File: config.mk
export PLATFORM = ihp-sg13g2
export DESIGN_NAME = dmem_arbiter
export DESIGN_NICKNAME = d
export VERILOG_FILES = /design/src/rtl/dmem_arb_pkg.sv /design/src/rtl/dmem_arb_grant.sv /design/src/rtl/dmem_arbiter.sv
export SDC_FILE = /design/constraint.sdc
export NUM_CORES = 1
export LEC_CHECK = 0
export BUFFER_PORTS_ARGS = -buffer_cell sg13g2_buf_2
export CORE_UTILIZATION = 46
export CTS_CLUSTER_DIAMETER = 30
export DETAILED_ROUTE_END_ITERATION = 7
export PLACE_DENSITY_LB_ADDON = 0.25
export SYNTH_ARGS = -nofsm -noshare
export SYNTH_HDL_FRONTEND = slang
export SYNTH_SLANG_ARGS = --single-unit
File: constraint.sdc
create_clock -name clk -period 3.2 [get_ports clk]
set_input_delay 0 -clock clk [delete_from_list [all_inputs] [get_ports clk]]
set_output_delay 0 -clock clk [all_outputs]
set_load 0.01 [all_outputs]
File: src/rtl/dmem_arb_pkg.sv
// Shared definitions for the two-port data-memory arbiter: FSM encodings,
// port indices and the alignment helper.
package dmem_arb_pkg;

  typedef enum logic [1:0] {
    IDLE   = 2'b00,
    ACCESS = 2'b01,
    RESP   = 2'b10
  } state_e;

  localparam logic PORT_CPU = 1'b0;
  localparam logic PORT_AUX = 1'b1;

  function automatic logic misaligned(input logic [1:0] byte_off);
    return byte_off != 2'b00;
  endfunction

endpackage

File: src/rtl/dmem_arb_grant.sv
// Combinational grant selection between the CPU and loader/debug ports.
// DMEM_ARB_RR_EN selects round-robin on contention; otherwise the CPU always wins.
module dmem_arb_grant
  import dmem_arb_pkg::*;
(
  input  logic [1:0] valid_i,
  input  logic       last_grant_i,
  output logic [1:0] grant_o
);

`ifndef DMEM_ARB_RR_EN
  logic unused_last_grant;
  assign unused_last_grant = last_grant_i;
`endif

  // A lone requester always wins; contention is the only mode-dependent case.
  always_comb begin
    grant_o = 2'b00;
    case (valid_i)
      2'b01:   grant_o = 2'b01;
      2'b10:   grant_o = 2'b10;
      2'b11: begin
`ifdef DMEM_ARB_RR_EN
        if (last_grant_i == PORT_CPU) begin
          grant_o = 2'b10;
        end else begin
          grant_o = 2'b01;
        end
`else
        grant_o = 2'b01;
`endif
      end
      default: grant_o = 2'b00;
    endcase
  end

endmodule

File: src/rtl/dmem_arbiter.sv
// Two-port data-memory arbiter: one transaction at a time through IDLE/ACCESS/RESP.
// Build with DMEM_ARB_RR_EN for round-robin arbitration (default: fixed CPU priority).
module dmem_arbiter
  import dmem_arb_pkg::*;
#(
  parameter int ADDR_W = 32,
  parameter int DATA_W = 32
) (
  input  logic              clk,
  input  logic              rst,
  input  logic              req0_valid,
  input  logic              req0_write,
  input  logic [ADDR_W-1:0] req0_addr,
  input  logic [DATA_W-1:0] req0_wdata,
  output logic              req0_ready,
  output logic              rsp0_valid,
  output logic [DATA_W-1:0] rsp0_rdata,
  output logic              rsp0_err,
  input  logic              req1_valid,
  input  logic              req1_write,
  input  logic [ADDR_W-1:0] req1_addr,
  input  logic [DATA_W-1:0] req1_wdata,
  output logic              req1_ready,
  output logic              rsp1_valid,
  output logic [DATA_W-1:0] rsp1_rdata,
  output logic              rsp1_err,
  output logic              mem_read,
  output logic              mem_write,
  output logic [ADDR_W-1:0] mem_address,
  output logic [DATA_W-1:0] mem_write_data,
  input  logic [DATA_W-1:0] mem_read_data
);

  state_e            state_q;
  logic              port_q;
  logic              write_q;
  logic              err_q;
  logic              mem_read_q;
  logic              mem_write_q;
  logic [ADDR_W-1:0] mem_address_q;
  logic [DATA_W-1:0] mem_write_data_q;
  logic [1:0]        rsp_valid_q;
  logic [1:0]        rsp_err_q;
  logic [DATA_W-1:0] rsp_rdata_q [2];

  logic [1:0]        grant_s;
  logic              last_grant_s;
  logic              accept_s;
  logic              acc_port_s;
  logic              acc_write_s;
  logic              acc_err_s;
  logic [ADDR_W-1:0] acc_addr_s;
  logic [DATA_W-1:0] acc_wdata_s;

`ifdef DMEM_ARB_RR_EN
  logic last_grant_q;
  assign last_grant_s = last_grant_q;
`else
  assign last_grant_s = PORT_AUX;
`endif

  dmem_arb_grant u_grant (
    .valid_i      ({req1_valid, req0_valid}),
    .last_grant_i (last_grant_s),
    .grant_o      (grant_s)
  );

  assign accept_s    = (state_q == IDLE) && (grant_s != 2'b00);
  assign acc_port_s  = grant_s[PORT_AUX];
  assign acc_write_s = acc_port_s ? req1_write : req0_write;
  assign acc_addr_s  = acc_port_s ? req1_addr  : req0_addr;
  assign acc_wdata_s = acc_port_s ? req1_wdata : req0_wdata;
  assign acc_err_s   = misaligned(acc_addr_s[1:0]);

  // Ready is held low during reset so nothing appears accepted while the block is cleared.
  assign req0_ready = ~rst & (state_q == IDLE) & grant_s[PORT_CPU];
  assign req1_ready = ~rst & (state_q == IDLE) & grant_s[PORT_AUX];

  assign mem_read       = mem_read_q;
  assign mem_write      = mem_write_q;
  assign mem_address    = mem_address_q;
  assign mem_write_data = mem_write_data_q;
  assign rsp0_valid     = rsp_valid_q[PORT_CPU];
  assign rsp1_valid     = rsp_valid_q[PORT_AUX];
  assign rsp0_err       = rsp_err_q[PORT_CPU];
  assign rsp1_err       = rsp_err_q[PORT_AUX];
  assign rsp0_rdata     = rsp_rdata_q[PORT_CPU];
  assign rsp1_rdata     = rsp_rdata_q[PORT_AUX];

  // Transaction FSM; memory strobes and responses are single-cycle registered pulses.
  always_ff @(posedge clk or posedge rst) begin
    if (rst) begin
      state_q          <= IDLE;
      port_q           <= 1'b0;
      write_q          <= 1'b0;
      err_q            <= 1'b0;
      mem_read_q       <= 1'b0;
      mem_write_q      <= 1'b0;
      mem_address_q    <= '0;
      mem_write_data_q <= '0;
      rsp_valid_q      <= 2'b00;
      rsp_err_q        <= 2'b00;
      rsp_rdata_q[0]   <= '0;
      rsp_rdata_q[1]   <= '0;
`ifdef DMEM_ARB_RR_EN
      last_grant_q     <= PORT_AUX;
`endif
    end else begin
      mem_read_q       <= 1'b0;
      mem_write_q      <= 1'b0;
      mem_address_q    <= '0;
      mem_write_data_q <= '0;
      rsp_valid_q      <= 2'b00;
      rsp_err_q        <= 2'b00;
      rsp_rdata_q[0]   <= '0;
      rsp_rdata_q[1]   <= '0;
      case (state_q)
        IDLE: begin
          if (accept_s) begin
            state_q          <= ACCESS;
            port_q           <= acc_port_s;
            write_q          <= acc_write_s;
            err_q            <= acc_err_s;
            mem_address_q    <= acc_addr_s;
            mem_write_data_q <= acc_wdata_s;
            mem_read_q       <= ~acc_write_s & ~acc_err_s;
            mem_write_q      <= acc_write_s & ~acc_err_s;
`ifdef DMEM_ARB_RR_EN
            last_grant_q     <= acc_port_s;
`endif
          end else begin
            state_q <= IDLE;
          end
        end
        ACCESS: begin
          state_q             <= RESP;
          rsp_valid_q[port_q] <= 1'b1;
          rsp_err_q[port_q]   <= err_q;
          if (!write_q && !err_q) begin
            rsp_rdata_q[port_q] <= mem_read_data;
          end else begin
            rsp_rdata_q[port_q] <= '0;
          end
        end
        RESP:    state_q <= IDLE;
        default: state_q <= IDLE;
      endcase
    end
  end

endmodule

==> impl_metrics.ini, run 1 <==
[routing]
vias = 5700
wl_mm = 33.4
drcViolationCount = 0
drt-pass1-iter-count = 5
ant_nets = 0
avgRoutedWirePerCell_um = 33.6
drtIter0Drc = 417
vias_per_cell = 5.73

[global_route]
grt_pass1_vias = 5801
grt_use_metal4_pct = 1.76
antenna_found_initial = 0
grt_busiest_layer = Metal2
grt_max_degree = 17
grt_use_total_pct = 14.0
grt_use_metal2_pct = 37.5
use_metal3_pct = 19.0
grt_overflow = 0
grt_pass1_wl_mm = 48.3

[sta]
max_freq_mhz = 535
min_period_ns = 1.87
finalSetupTns_ns = 0
fin_crit_sh_pct = 58.4
rsz0062_at_grt = false
drv_fanout = 1
hold_viol = 0
relSlewSlack_pct = 89.7
worstMarginPinSlew_ns = 0.259
setup_viol = 0
slew_violations = 0
skew_ns = 0.00971

[synth]
synth.area.top_cells = dfrbpq_1 (73%), nor2_1 (10%), a22oi_1 (7.6%)
syn-num-nets = 597
synth_warnings = 1
synth-xor-area-share_pct = 0
synth_top_cell_by_area = dfrbpq_1
yosys.area_share.simple_pct = 14.1
yosys_most_used_dff = dfrbpq_1
avgSynthCellArea_sq_um = 21.8
yosysSeqAreaShare_pct = 72.6
synth_cell_type_count = 20
netlist_area_sq_mm = 0.00938
synth_comb_area_leader = simple AND/OR/NAND/NOR gates
postSynthCellCount = 431
synth_top_area_share_pct = 72.6
synth_mux_area_share_pct = 0.581
synth_compound_area_share_pct = 8.08
ys_ff_latch = 139

[critical_path]
crit_required_ns = 3.43
arrival_ns = 2.10
crit_path_start_kind = input pin
cp-end-kind = register
worstSetupPathType = input pin to register
crit_fanout = 8

[outcome]
violations = fanout limit
status = finished with violations

[cells_and_area]
utilization_pct = 83.1
num-nets-final = 1151
final_common_cell = buf_2
n_antenna_cell = 0
fin_area_sq_mm = 0.0165
instances_no_fill = 994
syn_to_final_growth_pct = 76.0
layout_common_cells = buf_2 (301), dlygate4sd3_1 (167), dfrbpq_1 (139), nor2_1 (131), buf_1 (68)
drive_gt1_share_pct = 35.5

[cts]
path_clk_slew_ns = 0.03
clock-root-buffer = buf_8
numCtsBuffers = 49
cts_setup_buffers = 0
insertion_delay_ns = 0.36
tritoncts = done
clock_path_buffers = 3
h-tree-depth = 5
cts_num_sinks = 139

[power_and_ir_drop]
leakagePower_nw = 410
pwr-share-comb_pct = 16.6
power.internal_mw = 4.68
p_clk_share_pct = 36.0
swShare_pct = 21.2
power_switching_mw = 1.26
powerDensity_mw_per_mm2 = 360
ir_drop_mv = 3.35
p_seq_share_pct = 47.5

[place]
dp.cells = 767
routabilityCongestion = 0.623
place_area_sq_mm = 0.0122
io_buffers = 301
dp_hpwl_mm = 19.5

[die]
die_y_um = 178
taps = 0
core_sq_mm = 0.0199
fp.dieArea_sq_mm = 0.0316
io_pins = 302
fp.dieW_um = 178
row_count = 37
initial_core_util_pct = 47.2

[flow_run]
maxCapViolCount = 0

[worst_hold_path]
hp-class = input pin to register
[final timing paths]
check,start,depth (start not counted),to,slack [ns]
max,req0_valid,10,mem_write_data[22],1.33
min,req0_addr[0],4,mem_read,0.02
max reg2reg,state_q[0],7,mem_write_data[5],1.73
min in group asynchronous,rst,3,state_q[0],0.31
min reg2reg,port_q,2,port_q,0.31
max in group asynchronous,rst,7,rsp1_rdata[13],1.87
[through the flow]
stage                     setup WS (ns)  hold slack [ns]  power (mW)
after floorplan                   0.620           0.0387        3.23
after global placement             1.90            0.161        3.59
after detailed placement           1.82            0.163        3.61
after CTS                          1.53           -0.105        5.87
after global routing               1.27          0.00286        6.13
final                              1.33           0.0181        5.94
[power groups by stage]
stage | registers [mW] | clock network (mW) | logic, mW
finish | 2.82 | 2.13 | 0.985
global route | 2.83 | 2.24 | 1.05
CTS | 2.81 | 2.13 | 0.925
detailed placement | 2.83 | 0 | 0.780
global placement | 2.82 | 0 | 0.766
floorplan | 2.89 | 0 | 0.334
[synth_stat cells, types with 3 or more instances]
master / instances
dfrbpq_1: 139
nor3_1: 5
a21oi_1: 3
buf_1: 13
a22oi_1: 66
buf_8: 5
nor2_1: 131
mux2_1: 3
nand2_1: 32
or2_1: 3
inv_1: 9
buf_2: 8
buf_4: 7
[cell families (layout without fill, tap and decap cells)]
family / after synthesis / after routing
simple gates: 177 / 177
flops: 139 / 139
compound gates: 70 / 70
buf+inv: 42 / 605
mux: 3 / 3
[cell type report]
class	instances	area, sq um
Sequential cell	139	6810
Clock inverter	11	59.9
Inverter	9	49.0
Timing Repair Buffer	536	5950
Fill cell	604	3360
Multi-Input combinational cell	250	2130
Clock buffer	49	1500
[routing by layer]
layer	vias up	wire length, um	share of wire (%)
Metal5	-	21	0.063
Metal4	4	2460	7.4
Metal2	2717	17900	54
Metal3	307	13000	39
Metal1	2672	-	-
[sequential cells by signal (all words and copies together), names as in the netlist, 2 cells and up]
register,flops
rsp1_rdata,32
rsp0_rdata,32
mem_write_data,32
rsp_valid_q,2
state_q,2
mem_address,32
rsp_err_q,2
[critical path, cell delays in order]
cell and delay [ns]:
dlygate4sd3_1 0.37, buf_2 0.10, buf_1 0.19, buf_1 0.21
buf_1 0.22, buf_1 0.19, buf_1 0.21, a22oi_1 0.13
dlygate4sd3_1 0.41, nor2_1 0.06
[what timing repair did]
item | 4_1_cts | 5_1_grt
endpoints found under the setup margin | 0 | 0
hold endpoints to repair | 135 | 2
gates resized for setup | 0 | 0
hold buffers | 166 | 1
(Power assumes the default switching activity.)
==> inputs of run 2 (changes only) <==
--- a/config.mk
+++ b/config.mk
@@ -5,8 +5,9 @@
 export SDC_FILE = /design/constraint.sdc
 export NUM_CORES = 1
 export LEC_CHECK = 0
+export ABC_AREA = 1
 export BUFFER_PORTS_ARGS = -buffer_cell sg13g2_buf_2
-export CORE_UTILIZATION = 46
+export CORE_UTILIZATION = 42
 export CTS_CLUSTER_DIAMETER = 30
 export DETAILED_ROUTE_END_ITERATION = 7
 export PLACE_DENSITY_LB_ADDON = 0.25
==> constraint.sdc (replaced) <==
create_clock -name clk -period 1.6 [get_ports clk]
set_input_delay 0 -clock clk [delete_from_list [all_inputs] [get_ports clk]]
set_output_delay 0 -clock clk [all_outputs]
set_load 0.01 [all_outputs]
==> impl_metrics.ini, run 2 <==
[cts]
clock_path_buffers = 3
numCtsBuffers = 49
h-tree-depth = 5
path_clk_slew_ns = 0.02
tritoncts = done
insertion_delay_ns = 0.37
cts_num_sinks = 139
clock-root-buffer = buf_8

[sta]
fin_crit_sh_pct = 97.6
setup_viol = 0
max_freq_mhz = 640
drv_fanout = 1
hold_viol = 0
min_period_ns = 1.56
rsz0062_at_grt = false
relSlewSlack_pct = 90.0
slew_violations = 0
skew_ns = 0.0105
finalSetupTns_ns = 0
worstMarginPinSlew_ns = 0.251

[flow_run]
maxCapViolCount = 0

[synth]
synth_mux_area_share_pct = 0
yosys_most_used_dff = dfrbpq_1
synth_top_cell_by_area = dfrbpq_1
synth_compound_area_share_pct = 12.2
synth_cell_type_count = 17
synth_comb_area_leader = compound AO/OA/AOI/OAI gates
ys_ff_latch = 139
synth_top_area_share_pct = 70.3
avgSynthCellArea_sq_um = 19.5
synth.most_common_cell = dfrbpq_1
synth.area.top_cells = dfrbpq_1 (70%), a21oi_1 (6.2%), nor3_1 (6.2%)
postSynthCellCount = 496
yosysSeqAreaShare_pct = 70.3
synth_common_cells = dfrbpq_1 (139), inv_1 (103), a21oi_1 (66), nor3_1 (66), o21ai_1 (64)
yosys.area_share.simple_pct = 8.15
synth-xor-area-share_pct = 0
synth_warnings = 1
netlist_area_sq_mm = 0.00969
syn-num-nets = 662

[die]
core_sq_mm = 0.0223
fp.dieArea_sq_mm = 0.0349
taps = 0
io_pins = 302
fp.dieW_um = 187
initial_core_util_pct = 43.5
die_y_um = 187
row_count = 39

[routing]
routed.top_layer = Metal5
vias_per_cell = 5.52
drt-pass1-iter-count = 5
vias = 5910
wl_metal2_mm = 17.0
drcViolationCount = 0
wl_metal3_mm = 13.8
wl_mm = 32.5
ant_nets = 0
avgRoutedWirePerCell_um = 30.4
metal4_length_mm = 1.57
drtIter0Drc = 493

[critical_path]
r2r-end = mem_address[5]
ff2ff_path_depth = 8
path_cells = dlygate4sd3_1 -> buf_2 -> buf_1 -> buf_1 -> buf_1 -> buf_1 -> buf_1 -> a21oi_1 -> dlygate4sd3_1
regToRegSetupSlack_ns = 0.07
worstSetupPathType = input pin to register
crit_required_ns = 1.83
cp_common_cell = buf_1
critPathCapture = mem_address[17]
crit_fanout = 6
cp-end-kind = register
slowest_delay_ns = 0.41
crit_start = req0_valid
arrival_ns = 1.80
reg2reg_from = state_q[1]
slowest_stage = dlygate4sd3_1
crit_path_start_kind = input pin

[power_and_ir_drop]
powerDensity_mw_per_mm2 = 757
totalPowerFinal_mw = 12.9
leakagePower_nw = 537
ir_drop_mv = 8.50

[place]
routabilityCongestion = 0.652
io_buffers = 301
dp_hpwl_mm = 20.5

[global_route]
grt_max_degree = 17
grt_pass1_vias = 6068
grt_use_total_pct = 12.2
grt_overflow = 0
grt_pass1_wl_mm = 47.1
antenna_found_initial = 0

[cells_and_area]
layout_common_cells = buf_2 (310), dlygate4sd3_1 (168), dfrbpq_1 (139), inv_1 (113), buf_1 (69)
syn_to_final_growth_pct = 75.4
num-nets-final = 1228
final_common_cell = buf_2
n_antenna_cell = 0
fillers = 765
drive_gt1_share_pct = 34.3

[outcome]
status = finished with violations
violations = fanout limit

[worst_hold_path]
hp-class = input pin to register
## run 2: changes by cell type in the layout (fill, tap and decap cells not counted), moves of 3 or more
| cell | before | now |
|---|---|---|
| a21oi_1 | 3 | 66 |
| a22oi_1 | 66 | 0 |
| nor2_1 | 131 | 9 |
| or2_1 | 3 | 0 |
| mux2_1 | 3 | 0 |
| o21ai_1 | 0 | 64 |
| buf_2 | 301 | 310 |
| nor3_1 | 5 | 66 |
| inv_1 | 20 | 113 |
| nand2_1 | 32 | 5 |
## run 2: final cells by class
| class | instances | area (sq um) | share of cell area [%] |
|---|---|---|---|
| clock buffer | 49 | 1500 | 8.85 |
| clock inverter | 11 | 59.9 | 0.352 |
| inverter | 104 | 570 | 3.35 |
| sequential | 139 | 6810 | 40.1 |
| multi-input combinational | 219 | 1970 | 11.6 |
| timing repair buffer | 549 | 6090 | 35.8 |
## run 2: metrics by stage
step                setup WS, ns  cell area (sq um)  std cells  util [%]  hold WS [ns]
floorplan                  0.180               9690        496         -        0.0387
global placement           0.516              12700        841      56.8         0.169
detailed placement         0.503              12700        841      56.8         0.170
CTS                        0.151              17000       1069      76.2         0.161
global route             0.00646              17000       1071      76.3         0.168
finish                    0.0377              17000       1071      76.3         0.186
## run 2: logic make-up (layout without fill, tap and decap cells)
kind of cell    count (synthesis)  in the layout
flops                         139            139
simple gates                   89             89
compound gates                130            130
buf+inv                       138            713
## run 2: worst min-delay path by stage
stage                            startpoint        endpoint  cells after the start
after floorplan                         rst      req0_ready                      1
final                     mem_read_data[30]  rsp0_rdata[30]                      4
after detailed placement   mem_read_data[6]   rsp0_rdata[6]                      3
after global routing      mem_read_data[26]  rsp1_rdata[26]                      4
after CTS                  mem_read_data[6]   rsp1_rdata[6]                      4
after global placement     mem_read_data[9]   rsp1_rdata[9]                      3
## run 2: critical path, delay by kind of cell
family          cells  cell delay (ns)
buf+inv             8             1.69
compound gates      1             0.11
## run 2: repair_timing
item,4_1_cts,5_1_grt
setup buffers,0,2
hold buffers,168,0
setup endpoints to repair,0,22
resized for setup,0,3
hold endpoints to repair,135,0
## run 2: report_power, final
part / total [mW] / internal [mW] / switching, mW
Combinational: 2.76 / 1.41 / 1.34
Sequential: 5.86 / 5.70 / 0.160
Clock: 4.25 / 2.98 / 1.27
## run 2: per-layer routing
metal   vias to the layer above  GRT usage (%)
Metal5                        -              0
Metal4                       10          0.744
Metal2                     2792           30.8
Metal1                     2846              -
Metal3                      262           18.4
==> inputs of run 3 (changes only) <==
--- a/config.mk
+++ b/config.mk
@@ -11,6 +11,8 @@
 export CTS_CLUSTER_DIAMETER = 30
 export DETAILED_ROUTE_END_ITERATION = 7
 export PLACE_DENSITY_LB_ADDON = 0.25
+export RECOVER_POWER = 50
+export REMOVE_ABC_BUFFERS = 1
 export SYNTH_ARGS = -nofsm -noshare
 export SYNTH_HDL_FRONTEND = slang
 export SYNTH_SLANG_ARGS = --single-unit
==> impl_metrics.ini, run 3 (synthesis results as in run 2) <==
[sta]
relSlewSlack_pct = 90.1
hold_viol = 0
fin_ws_ns = 0.0598
finalSetupTns_ns = 0
slew_violations = 0
min_period_ns = 1.54
fin_crit_sh_pct = 96.3
max_freq_mhz = 649
whs_ns = 0.0209
worstMarginPinSlew_ns = 0.249
drv_fanout = 1
skew_ns = 0.00679
setup_viol = 0

[cts]
clock_path_buffers = 3
cts_num_sinks = 139
clock-root-buffer = buf_8
path_clk_slew_ns = 0.03
insertion_delay_ns = 0.36
tritoncts = done
h-tree-depth = 5
numCtsBuffers = 49

[cells_and_area]
n_antenna_cell = 0
fillers = 832
num-nets-final = 1226
syn_to_final_growth_pct = 73.1
drive_gt1_share_pct = 24.9
utilization_pct = 75.2
final_common_cell = buf_2
layout_common_cells = buf_2 (210), buf_1 (171), dlygate4sd3_1 (164), dfrbpq_1 (139), inv_1 (114)
instances_no_fill = 1069
fin_area_sq_mm = 0.0168

[worst_hold_path]
hold_end = err_q
whs_path_depth = 5
hp-class = input pin to register
hp-start = req1_valid

[routing]
drt-pass1-iter-count = 5
drcViolationCount = 0
drtIter0Drc = 410
ant_nets = 0
avgRoutedWirePerCell_um = 31.5
vias_per_cell = 5.56
wl_mm = 33.7
vias = 5947

[critical_path]
reg2reg_from = state_q[1]
r2r-end = mem_address[27]
cp-end-kind = register
arrival_ns = 1.78
crit_required_ns = 1.84
ff2ff_path_depth = 9
slowest_stage = dlygate4sd3_1
crit_fanout = 8
path_delay_family = buffers and inverters
cp_num_buf_inv = 5
regToRegSetupSlack_ns = 0.06
crit_path_start_kind = register
path_cells = inv_1 -> nand2_1 -> nor2_2 -> buf_8 -> buf_1 -> buf_2 -> o21ai_1 -> a21oi_1 -> dlygate4sd3_1
slowest_delay_ns = 0.40
worstSetupPathType = register to register

[global_route]
grt_pass1_vias = 6192
grt_pass1_wl_mm = 48.8
grt_use_total_pct = 12.6
antenna_found_initial = 0
grt_overflow = 0
grt_max_degree = 17

[die]
fp.dieW_um = 187
io_pins = 302
initial_core_util_pct = 43.5
fp.dieArea_sq_mm = 0.0349
row_count = 39
taps = 0
die_y_um = 187
core_sq_mm = 0.0223

[place]
place_area_sq_mm = 0.0127
io_buffers = 301
dp_hpwl_mm = 21.0
place_ws_ns = 0.374
routabilityCongestion = 0.627
dp.cells = 843

[power_and_ir_drop]
totalPowerFinal_mw = 12.7
leakagePower_nw = 535
powerDensity_mw_per_mm2 = 759
ir_drop_mv = 6.59

[flow_run]
maxCapViolCount = 0

[outcome]
violations = fanout limit
status = finished with violations
[run 3: area by class of cell]
cell class / instances / area [sq um] / area share [%]
clock buffer: 49 / 1500 / 8.97
sequential: 139 / 6810 / 40.6
inverter: 104 / 568 / 3.39
clock inverter: 11 / 59.9 / 0.357
timing repair buffer: 547 / 5860 / 35.0
multi-input combinational: 219 / 1970 / 11.7
[run 3: metal layers]
| layer | global-route usage [%] | wire length, um | vias up | part of all wire, % |
|---|---|---|---|---|
| Metal2 | 32.0 | 16900 | 2779 | 50 |
| Metal5 | 0 | 28 | - | 0.083 |
| Metal3 | 18.8 | 14500 | 314 | 43 |
| Metal4 | 1.22 | 2240 | 4 | 6.6 |
| Metal1 | - | - | 2850 | - |
[run 3: power by group]
group | total, mW | switching (mW) | internal (mW)
clock | 4.26 | 1.28 | 2.98
sequential | 5.87 | 0.174 | 5.70
combinational | 2.60 | 1.32 | 1.28
total | 12.7 | 2.77 | 9.96
[run 3: worst reg2reg max path: stages (launching register included)]
cell,delay [ns]
dfrbpq_1,0.17
inv_1,0.04
nand2_1,0.10
nor2_2,0.11
buf_8,0.10
buf_1,0.11
buf_2,0.14
o21ai_1,0.12
a21oi_1,0.13
dlygate4sd3_1,0.40
[run 3: worst max path at each step]
stage                           from            endpoint  slack (ns)  cells past startpoint
after CTS                 state_q[1]     mem_address[28]        0.02                      8
after global routing      state_q[0]     mem_address[16]      -0.008                      9
after floorplan                  rst               err_q       -0.98                      1
after detailed placement  state_q[1]      mem_address[5]        0.37                      7
after global placement    state_q[1]  mem_write_data[17]        0.46                      7
final                     state_q[1]     mem_address[27]        0.06                      9
[run 3: timing repair]
| item | CTS | global route |
|---|---|---|
| endpoints found under the hold margin | 132 | 0 |
| hold buffers | 164 | 0 |
| setup buffers | 0 | 2 |
| setup endpoints to repair | 0 | 29 |
| gates resized for setup | 0 | 5 |
